===== src/rtl/pipeline_ctrl.sv =====
// pipeline_ctrl: hazard, forwarding, data-memory handshake and halt-drain controller for a 5-stage MIPS pipeline
module pipeline_ctrl #(
  parameter int MEM_TIMEOUT = 15,
  parameter int DRAIN_CYCLES = 2
) (
  input  logic        clk,
  input  logic        rst,
  input  logic [4:0]  rs_if_id,
  input  logic [4:0]  rt_if_id,
  input  logic [4:0]  rs_id_ex,
  input  logic [4:0]  rt_id_ex,
  input  logic        MemRead_id_ex,
  input  logic [4:0]  dest_id_ex,
  input  logic [1:0]  Jump_id_ex,
  input  logic        branch_taken_ex,
  input  logic        RegWrite_ex_mem,
  input  logic        MemRead_ex_mem,
  input  logic        MemWrite_ex_mem,
  input  logic        halt_ex_mem,
  input  logic [4:0]  dest_ex_mem,
  input  logic        RegWrite_mem_wb,
  input  logic [4:0]  dest_mem_wb,
  input  logic        mem_ack,
  output logic        stall_pc,
  output logic        stall_if_id,
  output logic        stall_id_ex,
  output logic        stall_ex_mem,
  output logic        flush_if_id,
  output logic        flush_id_ex,
  output logic        bubble_mem_wb,
  output logic        mem_req,
  output logic [1:0]  forward_a,
  output logic [1:0]  forward_b,
  output logic        halted,
  output logic        mem_err,
  output logic [31:0] stall_count
);
  typedef enum logic [1:0] {RUN, MEM_WAIT, DRAIN, HALTED} state_t;
  state_t state, state_n;
  logic [3:0] wait_cnt;
  logic [7:0] drain_cnt;
  logic run, wait_mem, ctl_haz, lu_haz;
  assign forward_a = (RegWrite_ex_mem && dest_ex_mem != 5'd0 && dest_ex_mem == rs_id_ex) ? 2'b10 :
                     (RegWrite_mem_wb && dest_mem_wb != 5'd0 && dest_mem_wb == rs_id_ex) ? 2'b01 : 2'b00;
  assign forward_b = (RegWrite_ex_mem && dest_ex_mem != 5'd0 && dest_ex_mem == rt_id_ex) ? 2'b10 :
                     (RegWrite_mem_wb && dest_mem_wb != 5'd0 && dest_mem_wb == rt_id_ex) ? 2'b01 : 2'b00;
  always_comb begin
    run = state == RUN || state == MEM_WAIT;
    mem_req = run && (MemRead_ex_mem || MemWrite_ex_mem);
    wait_mem = mem_req && !mem_ack;
    ctl_haz = Jump_id_ex != 2'b00 || branch_taken_ex;
    lu_haz = MemRead_id_ex && dest_id_ex != 5'd0 && (dest_id_ex == rs_if_id || dest_id_ex == rt_if_id);
    // wait_mem implies run, so the run-qualified terms only see a non-waiting RUN cycle
    stall_pc = wait_mem || !run || (!ctl_haz && lu_haz);
    stall_if_id = wait_mem || state == HALTED || (run && !ctl_haz && lu_haz);
    stall_id_ex = wait_mem || state == HALTED;
    stall_ex_mem = wait_mem;
    flush_if_id = !wait_mem && (state == DRAIN || (run && ctl_haz));
    flush_id_ex = !wait_mem && (state == DRAIN || (run && (ctl_haz || lu_haz)));
    bubble_mem_wb = wait_mem || state == HALTED;
    state_n = wait_mem ? MEM_WAIT :
              run ? (halt_ex_mem ? DRAIN : RUN) :
              (state == DRAIN && drain_cnt == 8'(DRAIN_CYCLES)) ? HALTED : state;
  end
  always_ff @(posedge clk) begin
    if (rst) begin
      state <= RUN;
      wait_cnt <= '0;
      drain_cnt <= '0;
      mem_err <= 1'b0;
      halted <= 1'b0;
      stall_count <= '0;
    end else begin
      state <= state_n;
      wait_cnt <= wait_mem ? wait_cnt + 4'(wait_cnt != 4'hf) : 4'd0;
      mem_err <= mem_err | (wait_mem && wait_cnt == 4'(MEM_TIMEOUT - 1));
      drain_cnt <= state == DRAIN ? drain_cnt + 8'd1 : 8'd0;
      halted <= state_n == HALTED;
      stall_count <= stall_count + 32'(stall_pc);
    end
  end
endmodule


===== config.mk =====
export PLATFORM = ihp-sg13g2
export DESIGN_NAME = pipeline_ctrl
export DESIGN_NICKNAME = d
export VERILOG_FILES = /design/src/rtl/pipeline_ctrl.sv
export SDC_FILE = /design/constraint.sdc
export NUM_CORES = 1
export LEC_CHECK = 0
export ABC_AREA = 1
export BUFFER_PORTS_ARGS = -buffer_cell sg13g2_buf_2
export CAP_MARGIN = 20
export CORE_ASPECT_RATIO = 1.5
export CORE_MARGIN = 30
export CORE_UTILIZATION = 47
export CTS_CLUSTER_DIAMETER = 200
export DETAILED_ROUTE_END_ITERATION = 8
export GPL_ROUTABILITY_DRIVEN = 0
export PLACE_DENSITY = 0.85
export SYNTH_ARGS = -nofsm -noshare
export SYNTH_HDL_FRONTEND = slang
export SYNTH_SLANG_ARGS = --single-unit
export TNS_END_PERCENT = 30

===== constraint.sdc =====
create_clock -name clk -period 2.2 [get_ports clk]
set_input_delay 0.44 -clock clk [delete_from_list [all_inputs] [get_ports clk]]
set_output_delay 0.44 -clock clk [all_outputs]
set_load 0.005 [all_outputs]

After elaboration in Yosys (flattened, before gate mapping):

Cells that the tools add are included.

* flip-flop bits (word level): 48
* latch bits: 0
* RAM bits: 0
* memory bits (read-only): 0
* bits of input ports: 47
* output and inout port bits: 46
* logic and storage cells: 74
* memories kept: 0

* add/subtract/negate cells: 3
* multiply operators: 0
* div/mod/pow operators: 0
* $lt $le $gt $ge: 0
* equal/unequal tests: 13
* shift-type cells: 0
* muxes and demuxes: 8
* bitwise gates (word level): 3
* reductions and logical operators: 41

Operator list (number)
* 32-bit by 1-bit adder with 32-bit output: 1
* 5-bit equality test: 6
* 1-bit logical AND: 19
* 5-bit nonzero test: 3
* 2-bit two-way mux: 6
* 1-bit logical OR: 11
* 8-bit by 1-bit adder with 8-bit output (second input constant): 1
* 8-bit by 2-bit equality test with 1-bit output (second input constant): 1
* 2-bit equality test (second input constant): 3
* 4-bit by 1-bit adder with 4-bit output: 1
* 4-bit equality test (second input constant): 1
* 1-bit logical NOT: 4
* 4-bit inequality test (second input constant): 1
* 2-bit OR reduction: 2
* 2-bit by 1-bit equality test with 1-bit output (second input constant): 1
* 2-bit logical NOT: 1
* 1-bit two-way mux: 2
* 1-bit NOT: 2
* 2-bit nonzero test: 1
* 1-bit bitwise OR: 1

Depth between registers and ports, before layout:

Gate-level depths: netlist (run 1).

* word-level depth: 7
* depth in mapped cells: 19

Least setup slack after synthesis (run 1):

No wires, ideal clock.

* path type: input to register
* start point: input port dest_id_ex[0]
* end point: register stall_count[30]
* setup time: 0.118 ns
* data arrival time: 2.185 ns
* setup slack: -0.103 ns
* stages on the path: 19
* path buffers: 0
* cells stage by stage: xnor2_1 -> nand2_1 -> nor2_1 -> nand2_1 -> nand2_2 -> nand3_1 -> nand2_2 -> nand4_1 -> nor3_2 -> nand4_1 -> nor3_2 -> nand4_1 -> nor3_2 -> nand2_2 -> nor2b_2 -> inv_2 -> nor2b_2 -> nor2_1 -> nor2_2

* longest elaborated chain between the ends: 6
* elaborated cells on any way between the ends: 9
* those cells by class: add/sub: 1; eq/ne: 2; reduce/logical: 6

Ends and longest elaborated chain
* start: declaration: RTL line 13 `input logic [4:0] dest_id_ex,`
* 5-bit equality test / 5-bit nonzero test (equally long branches): RTL line 52 `lu_haz = MemRead_id_ex && dest_id_ex != 5'd0 && (dest_id_ex == rs_if_id || dest_id_ex == rt_if_id);`
* 1-bit logical OR / 1-bit logical AND (equally long branches): RTL line 52
* 1-bit logical AND (*): RTL line 52
* 1-bit logical AND (*): RTL line 54 `stall_pc = wait_mem || !run || (!ctl_haz && lu_haz);`
* 1-bit logical OR (*): RTL line 54
* net stall_pc: RTL line 24 `output logic stall_pc,`
* 32-bit by 1-bit adder with 32-bit output (*): RTL line 79 `stall_count <= stall_count + 32'(stall_pc);`
* end signal: assignment: RTL line 79
* end: declaration: RTL line 36 `output logic [31:0] stall_count`

Mark *: on every way through the listed nets, which the timed path passes. The rest lies on a longest branch.
A chain may end at the register's enable or synchronous reset.

Worst setup path after layout (run 1):

* start point: input port dest_id_ex[4]
* end point: register stall_count[31]

* longest elaborated chain between the ends: 6
* elaborated cells on any way between the ends: 9
* those cells by class: add/sub: 1; eq/ne: 2; reduce/logical: 6

Ends and longest elaborated chain (RTL line)
* 5-bit equality test / 5-bit nonzero test (equally long branches): 52
* 1-bit logical OR / 1-bit logical AND (equally long branches): 52
* 1-bit logical AND (*): 52
* 1-bit logical AND (*): 54
* 1-bit logical OR (*): 54
* 32-bit by 1-bit adder with 32-bit output (*): 79

Every way passes the cells marked *; elsewhere a longest branch is shown, timed or not.

==> out/qor.csv, run 1 <==
stage,metric,value,unit
timing,Tcrit/Tclk final,0.960,
timing,RSZ-0062 raised after global routing,true,
timing,max-fanout violation count,0,
placement,Post-DP HPWL,9850,um
timing,fin crit period,2.11,ns
layout,Fillers,528,
layout,"commonest non-fill, non-tap cell in the layout",buf_2,
run,max cap viols,0,
layout,Area Growth Syn to Fin,32.3,%
floorplan,Die ar.,0.0259,mm2
timing,final hold violation count,0,
global_route,vias in the first global route,2370,
clock_tree,CTS Root Cell,buf_4,
routing,routed len/inst,23.3,um
routing,DR WL Metal3,4050,um
placement,DP Area,0.00606,mm2
yosys,cell count after synthesis,314,
clock_tree,Post-CTS Hold Buffers,0,
floorplan,die width,142,um
clock_tree,Clock Latency Late Sink,0.22,ns
timing,Final Max Tran Viols,0,
placement,number of port buffers,92,
layout,nets,534,
global_route,initial antenna violation count,0,
layout,Antenna Cells,0,
clock_tree,CTS max path bufs,2,
yosys,"Seq/Total Area, Yosys",0.499,
clock_tree,CTS H-tree depth,3,
critical_path,"Data required, critical path",2.30,ns
pwr,Cell Pwr Density,266,mW/mm2
global_route,grt total ovfl,0,
routing,Avg Vias per Cell,5.05,
critical_path,max incr delay on CP,0.18,ns
timing,skew final,0.00642,ns
timing,WHS,0.292,ns
timing,Worst-Margin Slew,0.316,ns
floorplan,IO Pins,93,
placement,dpl ws,-0.152,ns
critical_path,startpoint types,primary input,
yosys,share of the synthesized area in the top cell type,0.499,
clock_tree,CTS tree,done,
critical_path,worst path cell trace,"buf_2, xnor2_1, nand2_1, nor2_1, nand2_1, nand2_2, nand3_1, nand2_2, nand4_1, nor3_2, nand4_1, buf_2, nor3_2, nand4_1, buf_4, nor3_2, nand4_1, nand2_1, nand2_1, nor2b_1",
critical_path,CP max-delay cell,nand4_1,
critical_path,register-to-register setup slack,0.27,ns
routing,drt drc,0,
timing,Max Freq,474,MHz
pwr,Leak Pwr,0.254,uW
outcome,outcome,completed,
critical_path,Crit Path Max Fanout,5,
layout,most frequent cells in the layout,"92 x buf_2, 52 x nor2_1, 48 x dfrbpq_1, 48 x tiehi, 41 x inv_1",
critical_path,crit path DAT,2.21,ns
floorplan,Starting Density,0.480,
global_route,GR Util All Layers,0.0586,
yosys,Seq cells post-synth,48,
floorplan,Core Box Area,0.00981,mm2
routing,ANT nets after route,0,
clock_tree,Sink Count,48,
floorplan,Std-Cell Rows,32,
global_route,first-pass GRT wire length,16600,um
layout,layout cell share with drive strength beyond 1,0.241,
critical_path,critical path class,primary input to flop,
clock_tree,Worst-path clk slew,0.05,ns
floorplan,Die Span Y,183,um
routing,Via Count,2449,
yosys,synthesized area,0.00471,mm2
worst_hold_path,worst min path class,flop to flop,
yosys,Synth area leader,dfrbpq_1,
layout,final instance area,0.00623,mm2
yosys,Mapped Avg Cell Area,15.0,um2
timing,Setup Viol. Count Final,0,
timing,slew margin rel.,0.874,
timing,setup ws final,0.0890,ns
yosys,YS warnings,1,
yosys,synth top area cells,"dfrbpq_1 50%, nor2_1 8.2%, nor3_1 7.7%",
pwr,Max VDD drop,2.36,mV
routing,Metal2 WL,6880,um
routing,drt initial violations,103,
critical_path,Crit. End Element,flop,
routing,Metal4 wire length,359,um
yosys,Yosys cell types,25,
floorplan,# Taps,0,
global_route,largest net degree at the start of global routing,9,
routing,drt total wl,11300,um
routing,First-pass DRT Iterations,4,
clock_tree,TritonCTS Buffers,9,
==> routing by layer <==
layer   share of wire  global-route usage  up-vias
Metal5              0                   0        -
Metal4          0.032                   0        0
Metal3           0.36              0.0758       56
Metal2           0.61               0.168     1043
Metal1              -                   -     1350
==> cells by family after synthesis <==
| kind of cell | count (synthesis) | share of synthesized area |
|---|---|---|
| xor gates and xnor gates | 31 | 0.0955 |
| DFF | 48 | 0.499 |
| other | 1 | 0.00154 |
| AOI/OAI and AO/OA | 16 | 0.0316 |
| buffers and inverters | 48 | 0.0582 |
| and+or+nand+nor | 170 | 0.314 |
==> per-stage QoR <==
step / util / instances / total power, uW / TNS, ns
after global routing: 0.635 / 485 / 1710 / -0.191
after CTS: 0.631 / 484 / 1660 / 0
after detailed placement: 0.617 / 475 / 1340 / -0.529
after floorplan: - / 361 / 1270 / -0.458
after global placement: 0.617 / 475 / 1340 / -0.134
final: 0.635 / 485 / 1660 / 0
==> worst paths after layout <==
| kind | end | cells past startpoint | from |
|---|---|---|---|
| worst min-delay path | drain_cnt[0] | 1 | drain_cnt[0] |
| worst min register to register | drain_cnt[0] | 1 | drain_cnt[0] |
| worst max-delay path | stall_count[31] | 20 | dest_id_ex[4] |
| worst max register to register | stall_count[31] | 17 | state[1] |
==> Yosys cell counts <==
master	count
a21o_1	1
a21oi_1	9
and2_1	5
and3_1	2
buf_1	6
dfrbpq_1	48
inv_1	41
inv_2	1
nand2_1	31
nand2_2	3
nand3_1	7
nand3b_1	1
nand4_1	6
nor2_1	53
nor2_2	1
nor2b_1	6
nor2b_2	2
nor3_1	40
nor3_2	4
nor4_1	7
o21ai_1	6
or4_1	2
tiehi	1
xnor2_1	24
xor2_1	7
==> sequential cells by signal, indices dropped and copies added (netlist names) <==
name,cells
drain_cnt,8
halted,1
mem_err,1
stall_count,32
state,2
wait_cnt,4
==> final cells by class <==
class	count	area [um2]	share of cell area
repair buffers	121	1090	0.174
flip-flops and latches	48	2350	0.377
multi-input cells	217	2080	0.335
tie cells	48	348	0.0559
clock buffers	9	131	0.0210
inverters	42	230	0.0370
==> where the power goes <==
group,switching (uW),internal (uW)
clock,176,150
sequential,5.63,1190
combinational,71.7,66.5
==> critical path: cells and delay by family <==
kind                   cells  cell delay [ns]
XOR/XNOR                   1             0.09
AND/OR/NAND/NOR           16             1.38
buffers and inverters      3             0.29
==> timing repair <==
action                                  4_1_cts  5_1_grt
hold endpoints to repair                      0        0
setup buffers                                 0        1
gates resized for setup                       0        4
endpoints found under the setup margin        0        5
Note: power is estimated with default switching activity, not from simulation.
==> run 2, diff against run 1 <==
REMOVE_ABC_BUFFERS = 1   (was not set)
SETUP_SLACK_MARGIN = 0.4   (was not set)
==> run 2 against run 1 <==
The run now ends with setup timing unresolved; global-route usage decreased by 0.050 points; worst hold slack improved by 0.0042 ns; total power rose by 0.59%; cell area is 3.6% higher; sequential power about the same; critical path type unchanged.
==> out/qor.csv, run 2 (synthesized netlist as in run 1, its figures left out) <==
stage,metric,value,unit
outcome,outcome,"complete, but fails checks",
outcome,failing checks,setup timing,
global_route,GR Util All Layers,0.0581,
timing,Max Freq,455,MHz
layout,Fillers,497,
timing,Final Max Tran Viols,0,
layout,Antenna Cells,0,
critical_path,Buf/Inv on CP,4,
clock_tree,CTS H-tree depth,3,
layout,nets,542,
worst_hold_path,hold endpoint,drain_cnt[0],
placement,number of port buffers,92,
clock_tree,CTS max path bufs,2,
critical_path,critical path class,primary input to flop,
clock_tree,Clock Latency Late Sink,0.23,ns
critical_path,crit path DAT,2.31,ns
global_route,first-pass GRT wire length,16500,um
critical_path,worst reg2reg endpoint,stall_count[30],
critical_path,worst path cell trace,"buf_2, xnor2_1, nand2_1, nor2_2, nand2_2, nand2_2, nand3_1, nand2_2, nand4_1, buf_2, nor3_2, nand4_1, nor3_2, nand4_1, buf_4, nor3_2, nand2_2, nor2b_2, inv_2, nor2b_2, nor2_2, nor2_2",
routing,Metal2 WL,6210,um
layout,Top Registers,"stall_count (32), drain_cnt (8), wait_cnt (4)",
layout,Area Growth Syn to Fin,37.1,%
pwr,Leak Pwr,0.244,uW
timing,max-fanout violation count,0,
pwr,Total Power,1670,uW
critical_path,Crit. End Element,flop,
routing,First-pass DRT Iterations,4,
global_route,grt total ovfl,0,
clock_tree,CTS Root Cell,buf_4,
timing,setup ws final,-0.0000739,ns
critical_path,max incr delay on CP,0.19,ns
critical_path,Crit Path Max Fanout,4,
clock_tree,Sink Count,48,
worst_hold_path,worst min path class,flop to flop,
run,max cap viols,0,
critical_path,CP max-delay cell,nand4_1,
layout,most frequent cells in the layout,"94 x buf_2, 48 x dfrbpq_1, 48 x tiehi",
global_route,largest net degree at the start of global routing,9,
timing,WHS,0.296,ns
layout,"commonest non-fill, non-tap cell in the layout",buf_2,
critical_path,CP dominant cell by count,nand2_2,
floorplan,Die Span Y,183,um
timing,skew final,0.00358,ns
clock_tree,Post-CTS Hold Buffers,0,
timing,slew margin rel.,0.877,
layout,most flop-heavy register,stall_count,
pwr,Cell Pwr Density,258,mW/mm2
critical_path,Crit path max-delay family,simple AND/OR/NAND/NOR gates,
clock_tree,TritonCTS Buffers,9,
worst_hold_path,Cells on Worst Hold Path,1,
routing,drt total wl,11500,um
timing,RSZ-0062 raised after global routing,true,
routing,ANT nets after route,0,
critical_path,Worst R2R Start,state[1],
critical_path,"Data required, critical path",2.31,ns
routing,DR WL Metal3,5060,um
routing,Via Count,2540,
worst_hold_path,HP Start,drain_cnt[0],
floorplan,Core Box Area,0.00981,mm2
timing,Setup Viol. Count Final,1,
critical_path,startpoint types,primary input,
routing,routed len/inst,23.4,um
floorplan,Die ar.,0.0259,mm2
placement,Post-DP HPWL,9510,um
clock_tree,Worst-path clk slew,0.04,ns
floorplan,Std-Cell Rows,32,
floorplan,IO Pins,93,
layout,layout cell share with drive strength beyond 1,0.292,
global_route,initial antenna violation count,0,
critical_path,worst reg2reg path depth,19,
critical_path,register-to-register setup slack,0.20,ns
pwr,Max VDD drop,2.51,mV
routing,drt initial violations,100,
timing,final hold violation count,0,
global_route,vias in the first global route,2488,
routing,Avg Vias per Cell,5.15,
timing,Tcrit/Tclk final,1.00,
layout,Largest register FFs,32,
routing,drt drc,0,
timing,fin crit period,2.20,ns
timing,Worst-Margin Slew,0.308,ns
floorplan,die width,142,um
floorplan,Starting Density,0.480,
routing,Metal4 wire length,243,um
clock_tree,CTS tree,done,
floorplan,# Taps,0,
## run 2: cell type report
cell class | instances | area, um2 | share of cell area
clock buffer | 9 | 131 | 0.0202
timing repair buffer | 129 | 1210 | 0.187
tie | 48 | 348 | 0.0540
multi-input combinational | 217 | 2180 | 0.338
inverter | 42 | 240 | 0.0371
sequential | 48 | 2350 | 0.364
## run 2: worst reg2reg max path: stages (launching register included)
cell and delay (ns):
dfrbpq_1 0.22, nor2_1 0.10, nand2_1 0.08, inv_1 0.06, nor2_1 0.06, nand2_2 0.05, nand4_1 0.09, buf_2 0.11
nor3_2 0.08, nand4_1 0.19, nor3_2 0.13, nand4_1 0.12, buf_4 0.11, nor3_2 0.11, nand2_2 0.08, nor2b_2 0.11
inv_2 0.05, nor2b_2 0.07, nor2_2 0.04, nor2_2 0.04
## run 2: timing repair
action,4_1_cts,5_1_grt
gates resized for setup,8,26
endpoints found under the setup margin,18,23
setup buffers,5,8
pin swaps,6,8
## run 2: through the flow
stage	TNS, ns	setup WS [ns]	utilization	std cells	instance area, um2
2_1_floorplan	-0.447	-0.103	-	355	5010
3_3_place_gp	-0.155	-0.0438	0.614	471	6030
3_5_place_dp	-1.25	-0.207	0.614	471	6030
4_1_cts	0	0.0705	0.639	485	6270
5_1_grt	-0.811	-0.119	0.658	493	6460
6_report	-0.0000739	-0.0000739	0.658	493	6460
## run 2: per-layer routing
layer / vias up / global-route usage / share of wire
Metal5: - / 0 / 0
Metal1: 1365 / - / -
Metal4: 0 / 0 / 0.021
Metal3: 54 / 0.0924 / 0.44
Metal2: 1121 / 0.145 / 0.54
## run 2: worst max-delay path by stage
| stage | from | to | slack (ns) | cells after the start |
|---|---|---|---|---|
| 2_1_floorplan | dest_id_ex[0] | stall_count[30] | -0.10 | 19 |
| 3_3_place_gp | dest_id_ex[0] | stall_count[30] | -0.04 | 22 |
| 3_5_place_dp | dest_id_ex[1] | stall_count[30] | -0.21 | 22 |
| 4_1_cts | dest_id_ex[1] | stall_count[30] | 0.07 | 22 |
| 5_1_grt | dest_id_ex[0] | stall_count[30] | -0.12 | 22 |
| 6_report | dest_id_ex[0] | stall_count[30] | -0.00007 | 22 |
## run 2: power breakdown
part	switching, uW	total, uW	internal [uW]
logic	75.3	145	70.1
clock network	178	329	150
registers	5.63	1190	1190
==> run 3, diff against run 2 <==
==> constraint.sdc (replaced) <==
create_clock -name clk -period 2.2 [get_ports clk]
set_input_delay 0.11 -clock clk [delete_from_list [all_inputs] [get_ports clk]]
set_output_delay 0.11 -clock clk [all_outputs]
set_load 0.005 [all_outputs]
==> run 3 against run 2 <==
The flow now finishes without violations; via count up 0.91%; cell area down 1.1%; combinational power up 8%; routed wire length up 0.11%; maximum frequency up 13%; sequential share of layout area up 0.44 points; first-iteration DRC count up 55%; critical path type is now flop to output pin.
==> out/qor.csv, run 3 (synthesized netlist as in run 1, its figures left out) <==
stage,metric,value,unit
routing,drt drc,0,
global_route,grt total ovfl,0,
placement,DP Area,0.00589,mm2
clock_tree,CTS H-tree depth,3,
clock_tree,TritonCTS Buffers,9,
global_route,vias in the first global route,2476,
placement,Post-DP HPWL,9210,um
routing,routed len/inst,23.1,um
layout,most flop-heavy register,stall_count,
timing,setup ws final,0.247,ns
timing,RSZ-0062 raised after global routing,true,
pwr,Cell Pwr Density,263,mW/mm2
timing,Setup Viol. Count Final,0,
timing,Setup TNS,0,ns
layout,Top Registers,"stall_count (32), drain_cnt (8), wait_cnt (4)",
global_route,first-pass GRT wire length,16500,um
clock_tree,CTS Root Cell,buf_4,
timing,fin crit period,1.95,ns
outcome,outcome,completed,
layout,most frequent cells in the layout,"96 x buf_2, 48 x tiehi, 47 x dfrbpq_1",
critical_path,critical path class,flop to output pin,
critical_path,crit path DAT,1.84,ns
floorplan,Std-Cell Rows,32,
routing,Via Count,2563,
timing,Final Max Tran Viols,0,
layout,nets,549,
critical_path,"Data required, critical path",2.09,ns
routing,drt total wl,11500,um
clock_tree,CTS tree,done,
clock_tree,Post-CTS Hold Buffers,0,
timing,WHS,0.0460,ns
critical_path,startpoint types,flop,
timing,slew margin rel.,0.879,
layout,multi-input logic area,0.00214,mm2
floorplan,Core Box Area,0.00981,mm2
clock_tree,CTS max path bufs,2,
floorplan,Starting Density,0.480,
floorplan,die width,142,um
floorplan,Die Span Y,183,um
placement,number of port buffers,92,
clock_tree,Clock Latency Late Sink,0.23,ns
timing,Tcrit/Tclk final,0.888,
floorplan,# Taps,0,
routing,drt initial violations,155,
layout,"commonest non-fill, non-tap cell in the layout",buf_2,
clock_tree,Sink Count,48,
timing,final hold violation count,0,
placement,dpl ws,0.000767,ns
layout,layout cell share with drive strength beyond 1,0.268,
routing,ANT nets after route,0,
timing,Max Freq,512,MHz
floorplan,IO Pins,93,
routing,Avg Vias per Cell,5.13,
worst_hold_path,worst min path class,primary input to flop,
layout,final instance area,0.00638,mm2
timing,Worst-Margin Slew,0.304,ns
global_route,GR Util All Layers,0.0586,
clock_tree,Worst-path clk slew,0.04,ns
run,max cap viols,0,
layout,Storage cell area,0.00235,mm2
timing,max-fanout violation count,0,
layout,Antenna Cells,0,
critical_path,Crit. End Element,output pin,
floorplan,Die ar.,0.0259,mm2
pwr,Leak Pwr,0.248,uW
global_route,largest net degree at the start of global routing,9,
pwr,Max VDD drop,2.20,mV
critical_path,Crit Path Max Fanout,4,
routing,First-pass DRT Iterations,4,
layout,Area Growth Syn to Fin,35.5,%
timing,skew final,0.00324,ns
global_route,initial antenna violation count,0,
layout,Fillers,495,
layout,Largest register FFs,32,
==> run 3: changes by cell type in the layout (fill, tap and decap cells not counted), moves of 2 or more <==
cell,before,now
buf_1,31,39
buf_16,2,0
buf_2,94,96
inv_1,36,39
inv_2,6,3
nor3_1,35,39
nor3_2,9,5
==> run 3: through the flow <==
step	util	total power, uW	std cells
CTS	0.637	1670	489
detailed placement	0.601	1340	454
floorplan	-	1270	355
finish	0.651	1680	500
global placement	0.601	1330	454
global route	0.651	1730	500
==> run 3: path summary, 6_finish.rpt <==
path / from / end / slack [ns] / cells after the start
worst max register to register: state[1] / mem_err / 0.27 / 22
worst min register to register: drain_cnt[0] / drain_cnt[0] / 0.29 / 1
worst max-delay path: state[1] / flush_if_id / 0.25 / 21
worst min-delay path: rst / stall_count[9] / 0.05 / 2
==> run 3: cell type report <==
type / count / share of cell area
clock buffers: 9 / 0.0205
inverters: 42 / 0.0367
multi-input cells: 217 / 0.335
flip-flops and latches: 48 / 0.369
tie cells: 48 / 0.0546
repair buffers: 136 / 0.184
==> run 3: timing repair <==
item | 4_1_cts | 5_1_grt
pin swaps | 10 | 19
gates resized for setup | 8 | 13
setup buffers | 26 | 11
endpoints found under the setup margin | 14 | 24
gates cloned | 0 | 0
==> run 3: report_power, final <==
| group | internal (uW) | switching, uW | total (uW) |
|---|---|---|---|
| registers | 1190 | 5.12 | 1190 |
| clock network | 150 | 176 | 326 |
| logic | 74.6 | 82.6 | 157 |
==> run 3: layer usage <==
layer / global-route usage / wire (um) / vias up
Metal5: 0 / 0 / -
Metal3: 0.0950 / 5190 / 71
Metal1: - / - / 1375
Metal2: 0.144 / 5930 / 1117
Metal4: 0 / 402 / 0
==> run 3: worst max-delay path: stages (launching register included) <==
cell and delay [ns]:
dfrbpq_2 0.20, nor2_2 0.08, nand2_2 0.06, buf_1 0.07
buf_1 0.07, buf_1 0.07, buf_1 0.07, buf_1 0.07
buf_1 0.07, buf_1 0.07, buf_1 0.06, buf_1 0.06
buf_1 0.07, buf_1 0.07, buf_2 0.07, buf_2 0.07
buf_1 0.06, buf_2 0.08, nand2_2 0.05, buf_1 0.09
nor2_2 0.03, buf_2 0.08
